--- src/rtl/cpu_control_unit.sv ---
// Multi-cycle control sequencer: fetches at the PC, decodes the IR into datapath
// controls, runs the load/store handshake and owns the PC, halt and fault state.
module cpu_control_unit #(
   parameter logic [7:0]  RESET_PC = 8'h00,
   parameter int unsigned TIMEOUT  = 16
) (
   input  logic        i_clk,
   input  logic        i_rst,
   input  logic [31:0] i_instr,
   input  logic        i_mem_ack,
   input  logic        i_nflag,
   input  logic        i_zflag,
   input  logic        i_vflag,
   input  logic        i_cflag,
   output logic [3:0]  o_sel_a,
   output logic [3:0]  o_sel_b,
   output logic [3:0]  o_dr,
   output logic        o_rw,
   output logic [4:0]  o_fs,
   output logic        o_mb,
   output logic [31:0] o_mb_data,
   output logic        o_mm,
   output logic        o_md,
   output logic [7:0]  o_pc,
   output logic        o_mem_req,
   output logic        o_mem_we,
   output logic        o_halt,
   output logic        o_fault
);

   typedef enum logic [2:0] {S_RST, S_FETCH, S_EXEC, S_MEM, S_HALT} state_t;

   localparam logic [3:0] CLS_ALU_R = 4'h0;
   localparam logic [3:0] CLS_ALU_I = 4'h1;
   localparam logic [3:0] CLS_LOAD  = 4'h2;
   localparam logic [3:0] CLS_STORE = 4'h3;
   localparam logic [3:0] CLS_BR    = 4'h4;
   localparam logic [3:0] CLS_JMP   = 4'h5;
   localparam logic [3:0] CLS_HALT  = 4'hF;

   // Counter only has to reach TIMEOUT-1: the last waiting cycle decides the fault.
   localparam int CW = (TIMEOUT < 2) ? 1 : $clog2(TIMEOUT);
   localparam logic [CW-1:0] WAIT_LAST = CW'((TIMEOUT == 0) ? 0 : TIMEOUT - 1);

   state_t          state_q, state_d;
   logic [7:0]      pc_q, pc_d;
   logic [31:0]     ir_q, ir_d;
   logic            fault_q, fault_d;
   logic [CW-1:0]   wait_q, wait_d;
   logic [3:0]      cls;
   logic            br_take;
   logic            tmo;
   logic            unused_ir;

   assign cls       = ir_q[31:28];
   assign o_fs      = ir_q[27:23];
   assign o_dr      = ir_q[22:19];
   assign o_sel_a   = ir_q[18:15];
   assign o_sel_b   = ir_q[14:11];
   assign o_mb_data = {{24{ir_q[7]}}, ir_q[7:0]};
   assign o_pc      = pc_q;
   assign o_fault   = fault_q;
   assign unused_ir = ^ir_q[10:8];
   assign tmo       = (TIMEOUT != 0) && (wait_q == WAIT_LAST);

   always_comb begin
      case (ir_q[22:19])
         4'd0:    br_take = 1'b1;
         4'd1:    br_take = i_zflag;
         4'd2:    br_take = ~i_zflag;
         4'd3:    br_take = i_nflag;
         4'd4:    br_take = i_cflag;
         4'd5:    br_take = i_vflag;
         default: br_take = 1'b0;
      endcase
   end

   always_ff @(posedge i_clk or posedge i_rst) begin
      if (i_rst) begin
         state_q <= S_RST;
         pc_q    <= RESET_PC;
         ir_q    <= '0;
         fault_q <= 1'b0;
         wait_q  <= '0;
      end else begin
         state_q <= state_d;
         pc_q    <= pc_d;
         ir_q    <= ir_d;
         fault_q <= fault_d;
         wait_q  <= wait_d;
      end
   end

   always_comb begin
      state_d   = state_q;
      pc_d      = pc_q;
      ir_d      = ir_q;
      fault_d   = fault_q;
      wait_d    = wait_q;
      o_mm      = 1'b0;
      o_md      = 1'b0;
      o_mb      = 1'b0;
      o_rw      = 1'b0;
      o_mem_req = 1'b0;
      o_mem_we  = 1'b0;
      o_halt    = 1'b0;
      case (state_q)
         S_RST: begin
            wait_d  = '0;
            state_d = S_FETCH;
         end
         S_FETCH: begin
            o_mm      = 1'b1;
            o_mem_req = 1'b1;
            if (i_mem_ack) begin
               ir_d    = i_instr;
               state_d = S_EXEC;
            end else if (tmo) begin
               fault_d = 1'b1;
               state_d = S_HALT;
            end else begin
               wait_d = wait_q + 1'b1;
            end
         end
         S_EXEC: begin
            wait_d  = '0;
            state_d = S_FETCH;
            case (cls)
               CLS_ALU_R, CLS_ALU_I: begin
                  o_rw = 1'b1;
                  o_mb = (cls == CLS_ALU_I);
                  pc_d = pc_q + 8'd1;
               end
               CLS_LOAD, CLS_STORE: state_d = S_MEM;
               // Modulo-256 add of the raw byte equals adding its sign extension.
               CLS_BR:   pc_d = br_take ? (pc_q + ir_q[7:0]) : (pc_q + 8'd1);
               CLS_JMP:  pc_d = ir_q[7:0];
               CLS_HALT: state_d = S_HALT;
               default: begin
                  fault_d = 1'b1;
                  state_d = S_HALT;
               end
            endcase
         end
         S_MEM: begin
            o_mem_req = 1'b1;
            if (cls == CLS_LOAD) begin
               o_md = 1'b1;
               o_rw = i_mem_ack;
            end else begin
               o_mem_we = 1'b1;
            end
            if (i_mem_ack) begin
               pc_d    = pc_q + 8'd1;
               wait_d  = '0;
               state_d = S_FETCH;
            end else if (tmo) begin
               fault_d = 1'b1;
               state_d = S_HALT;
            end else begin
               wait_d = wait_q + 1'b1;
            end
         end
         S_HALT: o_halt = 1'b1;
         default: state_d = S_RST;
      endcase
   end

endmodule

--- config.mk ---
export PLATFORM = asap7
export DESIGN_NAME = cpu_control_unit
export DESIGN_NICKNAME = d
export VERILOG_FILES = /design/src/rtl/cpu_control_unit.sv
export SDC_FILE = /design/constraint.sdc
export NUM_CORES = 1
export LEC_CHECK = 0
export ABC_AREA = 1
export BUFFER_PORTS_ARGS = -buffer_cell BUFx4_ASAP7_75t_R
export CORE_ASPECT_RATIO = 1.2
export CORE_MARGIN = 1
export CORE_UTILIZATION = 55
export CORNER = TC
export CTS_BUF_LIST = BUFx8_ASAP7_75t_R
export DETAILED_ROUTE_END_ITERATION = 10
export GPL_TIMING_DRIVEN = 0
export HOLD_SLACK_MARGIN = 3.0
export PLACE_DENSITY_LB_ADDON = 0.25
export SKIP_LAST_GASP = 1
export SLEW_MARGIN = 20
export SYNTH_ARGS = -nofsm -noshare
export SYNTH_HDL_FRONTEND = slang
export SYNTH_SLANG_ARGS = --single-unit
--- constraint.sdc ---
# times in ps, capacitances in fF
create_clock -name i_clk -period 370 [get_ports i_clk]
set_input_delay 18.5 -clock i_clk [delete_from_list [all_inputs] [get_ports i_clk]]
set_output_delay 18.5 -clock i_clk [all_outputs]
set_load 2 [all_outputs]
==> results of run 1 <==
path summary, 6_finish.rpt:
| kind | startpoint | end | slack (ps) | depth (start not counted) |
|---|---|---|---|---|
| setup / recovery | o_pc[0]$_DFFE_PP0P_ | o_pc[6]$_DFFE_PP0P_ | 68 | 9 |
| hold / removal | i_instr[13] | ir_q[13]$_DFFE_PP0P_ | 8 | 3 |
| setup reg to reg | o_pc[0]$_DFFE_PP0P_ | o_pc[6]$_DFFE_PP0P_ | 68 | 9 |
| hold reg to reg | wait_q[3]$_DFFE_PP0P_ | wait_q[2]$_DFFE_PP0P_ | 69 | 2 |
| max in group asynchronous | i_rst | ir_q[0]$_DFFE_PP0P_ | 310 | 5 |
| min in group asynchronous | i_rst | ir_q[13]$_DFFE_PP0P_ | 11 | 4 |
cell usage after synthesis (all sizes together):
cell,count,area share (%)
AO22,2,0.53
NOR3,1,0.33
XOR2,13,4.3
AOI21,23,5.4
NAND3,3,1.2
AND3,44,7.8
OR4,1,0.21
AO21,38,6.7
FA,1,0.41
NAND2,23,4.4
AO32,6,1.4
BUF,63,9.9
INV,68,6.7
AOI22,2,0.59
AO221,1,0.30
MAJ,1,0.27
XNOR2,3,1.0
OA21,3,0.62
AND2,13,2.7
TIEHI,1,0.089
OAI21,19,4.5
OR3,2,0.36
DFFASRHQN,45,35
OAI22,1,0.30
NOR2,26,5.2
routing by layer:
| layer | share of wire (%) | up-vias |
|---|---|---|
| M3 | 55 | 251 |
| M4 | 8.0 | 79 |
| M1 | - | 1499 |
| M2 | 31 | 2009 |
| M5 | 6.1 | 0 |
| M7 | 0 | - |
| M6 | 0 | 0 |
worst max-delay path: cells and delay by family, from the launching register on:
kind,cells,cell delay [ps]
AND/OR/NAND/NOR,4,91
flip-flops,1,87
AO/OA/AOI/OAI,3,40
adder cells (fa/ha/maj),1,38
XOR/XNOR,1,28
per-stage QoR:
| step | instance area [um2] | total power [W] | utilization [%] | instances |
|---|---|---|---|---|
| 6_report | 65.4 | 0.00140 | 74.3 | 634 |
| 5_1_grt | 65.4 | 0.00146 | 74.3 | 634 |
| 4_1_cts | 65.4 | 0.00141 | 74.3 | 634 |
| 3_5_place_dp | 64.2 | 0.00130 | 72.9 | 625 |
| 3_3_place_gp | 63.6 | 0.00128 | 72.2 | 623 |
| 2_1_floorplan | 51.2 | 0.00105 | - | 447 |
final cells by class:
cell class / count / area, um2 / share of cell area (%)
buffer: 63 / 4.90 / 7.49
clock buffer: 5 / 0.875 / 1.34
clock inverter: 3 / 0.262 / 0.401
inverter: 68 / 3.32 / 5.08
multi-input combinational: 226 / 24.0 / 36.6
sequential: 45 / 17.1 / 26.1
tap: 76 / 2.22 / 3.39
tie: 45 / 1.97 / 3.01
timing repair buffer: 103 / 10.9 / 16.6
cells by family (layout without fill, tap and decap cells):
family / after synthesis / after routing / share of synthesized area, %
buffers and inverters: 131 / 242 / 16.7
xor gates and xnor gates: 16 / 16 / 5.27
other: 1 / 45 / 0.0888
DFF: 45 / 45 / 34.6
AOI/OAI and AO/OA: 95 / 95 / 20.4
and+or+nand+nor: 113 / 113 / 22.2
adders and majority gates: 2 / 2 / 0.680
power breakdown:
| group | switching (W) | internal [W] |
|---|---|---|
| registers | 0.0000589 | 0.000234 |
| clock network | 0.0000516 | 0.0000504 |
| logic | 0.000513 | 0.000491 |
| total | 0.000624 | 0.000775 |
timing repair:
| item | 4_1_cts | 5_1_grt |
|---|---|---|
| resized for setup | 0 | 0 |
| hold buffers | 1 | 0 |
| hold endpoints to repair | 24 | 0 |
| setup buffers | 0 | 0 |
sequential cells by signal, summed over array words and instances, names as in the netlist:
| signal | flops |
|---|---|
| ir_q | 29 |
| o_pc | 8 |
| wait_q | 4 |
| state_q | 3 |
| o_fault | 1 |
==> flow_summary.toml, run 1 <==
[routing]
via_count = 3838
wl_m4_um = 83
routed_wl_um = 1040
drc_errors = 0
m3WireLength_um = 567
drt.antenna.violating_nets = 0
wire_per_inst_um = 1.64
routed_via_density = 6.05
wl_m2_um = 323
drt_iter0_markers = 116
dr.pass1.iters = 3

[placement]
gp_congestion = 0.565
dp_hpwl_um = 867
dp_slack_ps = 65.1
port_buffers = 100

[worst_setup_path]
worstPathRequired_ps = 401
max_stage_delay_ps = 87
worst_ep_arrival_time_ps = 333
cpMaxStageDelayCell = "DFFASRHQNx1"
critPathMaxFanout = 5
critPathCaptureType = "register"
critical_path_class = "reg2reg"
crit_chain = "NOR2x2 > FAx1 > NOR2x1 > NAND3x1 > NAND2x1 > XOR2x1 > AOI21x1 > OAI21x1 > AOI21x1"
cpMostUsedCell = "AOI21x1"
crit_path_start_kind = "register"

[timing]
hold_ws_ps = 8.14
finalCriticalPeriod_ps = 302
tightest_slew_ps = 163
setup_violations = 0
fin_crit_sh_pct = 81.5
finalHoldViolCount = 0
rsz0062_at_grt = "false"
skew_ps = 2.72
max_clock_freq_mhz = 3320
worst_slack_ps = 68.4
maxSlewHeadroom_pct = 48.9
fin_tns_setup_ps = 0
slew_viol_final = 0

[floorplan]
die-area_um2 = 132
core_area_um2 = 88.1
start_util_pct = 55.9
die_y_um = 12.4
rows = 38
io_pins = 104
die_x_um = 10.6

[layout]
final_cell_mix = "100 x BUFx4, 57 x BUFx2, 52 x INVx1"
syn_to_final_growth_pct = 32.8
nets = 597
fillers = 477
final_common_cell = "BUFx4"
antenna_cells = 0
drive_gt1_share_pct = 41.2

[clocking]
htreeDepth = 2
ctsLongestPathBuffers = 2
cts_buffers = 5
path_clk_slew_ps = 18
cts.sinks = 45
cts_tree = "done"
insertion_delay_ps = 49
cts-root-buf = "BUFx8"

[synthesis]
syn_area_um2 = 49.3
postSynthCellCount = 403
ys_seq_area_share_pct = 34.6
ys_ff_latch = 45
ys_types = 37
synth_area_per_cell_um2 = 0.122
synth_warnings = 1

[global_route]
overflow = 0
use_m4_pct = 2.33
grt_start_max_net_pins = 28
top_usage_layer = "M3"
grt_pass1_vias = 3798
track_usage_pct = 10.1
grt_first_pass_wirelength_um = 1720
grt_util_m2_pct = 20.3
grtUsagem3_pct = 22.7

[power_and_ir_drop]
vdd_drop_max_mv = 5.70
powerDensity_nw_per_um2 = 21400
p_leak_nw = 51.1

[job]
maxCapViolCount = 0

[outcome]
status = "complete, no violations"

[worst_hold_path]
hold_class = "in2reg"
No activity file was read; power rests on OpenSTA's default activity.
==> run 2, diff against run 1 <==
ABC_AREA = 0   (was 1)
CORE_UTILIZATION = 50   (was 55)
clock period = 250 ps   (was 370 ps; I/O delays follow)
==> run 2 against run 1 <==
Effect of this change:
- the run now ends with negative setup slack unresolved
- die area up 3.8%
- synthesized cell count down 7.4%
- global-route usage down 0.062 points
- power up 49%
- clock power up 34%
- clock skew down 0.060 ps
- combinational power up 53%
- worst hold slack worse by 1.4 ps
- register-to-register slack worse by 160 ps
- core utilization up 1.6 points
- flip-flop and latch count unchanged
- synthesized area down 4.9%
==> flow_summary.toml, run 2 <==
[global_route]
grt_start_max_net_pins = 27
grt_first_pass_wirelength_um = 1830
track_usage_pct = 10.1
grt_pass1_vias = 3950
overflow = 0

[floorplan]
io_pins = 104
rows = 38
die_x_um = 10.8
die_y_um = 12.6
start_util_pct = 51.9
die-area_um2 = 137
core_area_um2 = 90.3

[synthesis]
synth_common_cells = "70 x BUFx2, 46 x INVx1, 45 x DFFASRHQNx1"
ys_seq_area_share_pct = 36.4
syn_area_um2 = 46.9
async_reset_ff_share_pct = 100
synth_area_per_cell_um2 = 0.126
postSynthCellCount = 373
yosys.cell_count.top_type = "BUFx2"
ys_ff_latch = 45
synth_flop_cell = "DFFASRHQNx1"
synth_warnings = 1
yosysTopAreaCellShare_pct = 36.4
ys_types = 32
synthTopCellsByArea = "DFFASRHQNx1 36%, BUFx2 11%, OA21x2 7.8%, AO21x1 6.9%, INVx1 4.3%"
synth_area_leader_cell = "DFFASRHQNx1"

[clocking]
htreeDepth = 2
cts_buffers = 5
path_clk_slew_ps = 17
ctsLongestPathBuffers = 2
cts_tree = "done"
insertion_delay_ps = 49
cts-root-buf = "BUFx8"
cts.sinks = 45

[job]
maxCapViolCount = 0

[layout]
nets = 625
final_common_cell = "BUFx4"
syn_to_final_growth_pct = 46.2
drive_gt1_share_pct = 57.5
top_register = "ir_q"
fillers = 457
largest_reg_flops = 29
fin_cells = 660
final_cell_mix = "97 x BUFx4, 92 x BUFx2, 45 x DFFASRHQNx1, 45 x TIEHIx1, 39 x INVx1"
register_area_um2 = 17.1
antenna_cells = 0
multiInputGateArea_um2 = 23.0
finish.instance_area_um2 = 68.6

[outcome]
violations = "negative setup slack"
status = "finished, violations left"

[worst_setup_path]
critical_path_class = "reg2reg"
critPathCaptureType = "register"
worstPathRequired_ps = 277
worst_ep_arrival_time_ps = 368
critPathMaxFanout = 2
reg2reg_depth = 10
crit_path_start_kind = "register"

[routing]
drt_iter0_markers = 60
routed_wl_um = 1120
drt.antenna.violating_nets = 0
via_count = 4029
dr.pass1.iters = 4
routed_via_density = 6.10
wire_per_inst_um = 1.70
drc_errors = 0

[timing]
maxSlewHeadroom_pct = 68.0
worst_slack_ps = -90.8
slew_viol_final = 0
tightest_slew_ps = 102
rsz0062_at_grt = "true"
finalCriticalPeriod_ps = 341
fin_crit_sh_pct = 136
setup_violations = 11
max_clock_freq_mhz = 2930
finalHoldViolCount = 0
skew_ps = 2.66

[placement]
dp_slack_ps = -109
port_buffers = 99
dp_hpwl_um = 846
gp_congestion = 0.563
place_area_um2 = 61.9
dp_cells = 593

[power_and_ir_drop]
p_leak_nw = 58.5
powerDensity_nw_per_um2 = 30500
vdd_drop_max_mv = 8.86

[worst_hold_path]
hold_class = "in2async"
==> run 2: worst max-delay path, cell delays in order, from the launching register on <==
cell         delay, ps
DFFASRHQNx1         61
BUFx6f              23
NOR2x2              11
FAx1                26
MAJx2               37
OA221x2             33
AOI211x1            17
XNOR2x2             37
OR3x1               26
AO32x1              32
AOI22x1             15
==> run 2: final cells by class <==
type	instances	area share (%)
clock buffer	5	1.28
multi-input combinational	209	33.6
clock inverter	1	0.0851
sequential	45	24.9
tap	76	3.23
timing repair buffer	162	22.8
buffer	71	8.17
tie	45	2.87
inverter	46	3.13
==> run 2: cell families after synthesis <==
group | share of synthesized area (%)
AO/OA/AOI/OAI | 26.7
XOR/XNOR | 5.85
adder cells (fa/ha/maj) | 1.27
buffers and inverters | 15.5
flip-flops | 36.4
other | 0.0933
AND/OR/NAND/NOR | 14.2
==> run 2: what timing repair did <==
action                                  4_1_cts  5_1_grt
hold buffers                                 30        0
pin swaps                                    24       10
endpoints found under the setup margin       68       29
resized for setup                            18        7
endpoints found under the hold margin        49        0
setup buffers                                23        9
==> run 2: final timing paths <==
kind	start	endpoint	slack [ps]
setup / recovery	o_pc[0]$_DFFE_PP0P_	o_pc[6]$_DFFE_PP0P_	-91
hold / removal	i_rst	ir_q[12]$_DFFE_PP0P_	7
setup reg to reg	o_pc[0]$_DFFE_PP0P_	o_pc[6]$_DFFE_PP0P_	-91
hold reg to reg	wait_q[1]$_DFFE_PP0P_	wait_q[1]$_DFFE_PP0P_	65
max in group asynchronous	i_rst	ir_q[22]$_DFFE_PP0P_	170
min in group i_clk	i_mem_ack	wait_q[3]$_DFFE_PP0P_	10
==> run 2: power by group <==
group / total, W / switching (W) / internal, W
combinational: 0.00153 / 0.000652 / 0.000877
clock: 0.000137 / 0.0000679 / 0.0000694
sequential: 0.000424 / 0.0000677 / 0.000356
==> run 2: metal layers <==
layer	routed length, um	part of all wire, %	global-route usage [%]
M2	366	33	19.8
M3	591	53	22.1
M4	100	8.9	3.26
M5	60	5.4	3.84
M6	0	0	0
M7	0	0	0
==> run 2: stage by stage <==
step	hold WS (ps)	power, W	util (%)	setup TNS, ps
2_1_floorplan	23.2	0.00144	-	-319
5_1_grt	8.73	0.00216	75.9	-601
4_1_cts	7.40	0.00205	74.7	-533
6_report	6.73	0.00209	75.9	-513
3_3_place_gp	47.1	0.00179	68.1	-674
3_5_place_dp	44.1	0.00180	68.5	-721
==> run 3, diff against run 2 <==
CORE_MARGIN = 3   (was 1)
==> run 3 against run 2 <==
Effect of this change:
- non-clock buffer count shrank 2
- power is 0.13% lower
- final cell count unchanged
- first-iteration DRC count up 28%
- the run still ends with negative setup slack unresolved
- clock skew decreased by 0.24 ps
- largest power group unchanged
- sequential power is essentially flat
- core utilization is 0.16 points lower
- highest routed layer unchanged
- die area up 80%
- register-to-register slack barely moved
- largest cell class unchanged
==> flow_summary.toml, run 3 (synthesized netlist as in run 2, its figures left out) <==
[worst_setup_path]
worstPathRequired_ps = 278
crit_chain = "BUFx6f > INVx4 > FAx1 > MAJx2 > OA221x2 > AOI211x1 > XNOR2x2 > OR3x1 > AO32x1 > AOI22x1"
cpMaxStageDelayCell = "DFFASRHQNx1"
crit_buf_inv = 2
critPathMaxFanout = 6
critPathTopFamily = "compound AO/OA/AOI/OAI gates"
crit_path_start_kind = "register"
worst_ep_arrival_time_ps = 368
max_stage_delay_ps = 60
critPathCaptureType = "register"
critical_path_class = "reg2reg"

[outcome]
status = "finished, violations left"
violations = "negative setup slack"

[timing]
tightest_slew_ps = 102
worst_slack_ps = -90.0
setup_violations = 11
finalHoldViolCount = 0
rsz0062_at_grt = "true"
hold_ws_ps = 5.43
maxSlewHeadroom_pct = 68.2
max_clock_freq_mhz = 2940
skew_ps = 2.42
slew_viol_final = 0
fin_crit_sh_pct = 136
finalCriticalPeriod_ps = 340

[layout]
antenna_cells = 0
final_cell_mix = "97 x BUFx4, 90 x BUFx2, 45 x DFFASRHQNx1, 45 x TIEHIx1, 41 x INVx1"
finish.instance_area_um2 = 68.4
top_register = "ir_q"
fillers = 445
nets = 623
largest_reg_flops = 29
utilization_pct = 75.8
drive_gt1_share_pct = 57.2
final_common_cell = "BUFx4"
syn_to_final_growth_pct = 45.9

[floorplan]
die_x_um = 14.8
start_util_pct = 51.9
die_y_um = 16.6
rows = 38
io_pins = 104
die-area_um2 = 246
core_area_um2 = 90.3

[global_route]
grt_first_pass_wirelength_um = 1950
grt_start_max_net_pins = 27
overflow = 0
track_usage_pct = 6.13
grt_pass1_vias = 3726

[clocking]
path_clk_slew_ps = 17
cts_buffers = 5
ctsLongestPathBuffers = 2
insertion_delay_ps = 49
cts.sinks = 45
cts_tree = "done"
htreeDepth = 2
cts-root-buf = "BUFx8"

[routing]
drt_iter0_markers = 77
dr.pass1.iters = 4
routed_via_density = 6.09
drt.antenna.violating_nets = 0
wire_per_inst_um = 1.97
drc_errors = 0
routed_wl_um = 1300
via_count = 4021

[power_and_ir_drop]
p_leak_nw = 58.4
powerDensity_nw_per_um2 = 30500
power_w = 0.00209
vdd_drop_max_mv = 9.77

[placement]
place_area_um2 = 61.9
dp_hpwl_um = 1020
dp_slack_ps = -108
port_buffers = 99
gp_congestion = 0.570

[job]
maxCapViolCount = 0

[worst_hold_path]
hold_class = "in2async"
-- run 3: cell types whose count changed in the layout (fill, tap and decap cells not counted), sizes merged --
| cell | change |
|---|---|
| BUF | -2 |
| INV | +2 |
-- run 3: per-layer routing --
metal | track usage [%] | wire [um]
M2 | 11.1 | 403
M3 | 12.1 | 612
M4 | 4.05 | 192
M5 | 2.92 | 89
M6 | 0 | 0
M7 | 0 | 0
-- run 3: metrics by stage --
step / TNS (ps) / instances
2_1_floorplan: -319 / 417
5_1_grt: -550 / 660
6_report: -476 / 660
3_3_place_gp: -648 / 592
3_5_place_dp: -766 / 593
4_1_cts: -464 / 651
-- run 3: worst min-delay path: cells and delay by family --
kind / cells / cell delay [ps]
buffers and inverters: 3 / 76
-- run 3: worst paths after layout --
path / start / end / slack, ps / cells after the start
max: o_pc[1]$_DFFE_PP0P_ / o_pc[6]$_DFFE_PP0P_ / -90 / 10
min: i_rst / ir_q[12]$_DFFE_PP0P_ / 5 / 3
max reg2reg: o_pc[1]$_DFFE_PP0P_ / o_pc[6]$_DFFE_PP0P_ / -90 / 10
min reg2reg: wait_q[1]$_DFFE_PP0P_ / wait_q[1]$_DFFE_PP0P_ / 64 / 1
max in group asynchronous: i_rst / ir_q[21]$_DFFE_PP0P_ / 173 / 4
min in group i_clk: i_instr[24] / ir_q[24]$_DFFE_PP0P_ / 10 / 3
-- run 3: what timing repair did --
action | CTS | global route
setup endpoints to repair | 68 | 67
setup buffers | 21 | 9
hold endpoints to repair | 49 | 0
hold buffers | 30 | 0
pin swaps | 20 | 10
cloned | 0 | 0
gates resized for setup | 13 | 13
-- run 3: report_power, final --
part           switching [W]  leakage [nW]  total [W]  internal (W)
clock              0.0000725          1.35   0.000144     0.0000717
sequential         0.0000668          8.16   0.000423      0.000356
combinational       0.000655          48.9    0.00152      0.000865
total               0.000794          58.4    0.00209       0.00129
-- run 3: cell type report --
type                    count  area, um2  area share [%]
repair buffers            160       15.4            22.4
tie cells                  45       1.97            2.88
inverters                  46       2.17            3.18
multi-input cells         209       23.0            33.7
plain buffers              71       5.57            8.14
well taps                  76       2.22            3.24
clock buffers               5      0.875            1.28
flip-flops and latches     45       17.1            24.9
clock inverters             3      0.175           0.256
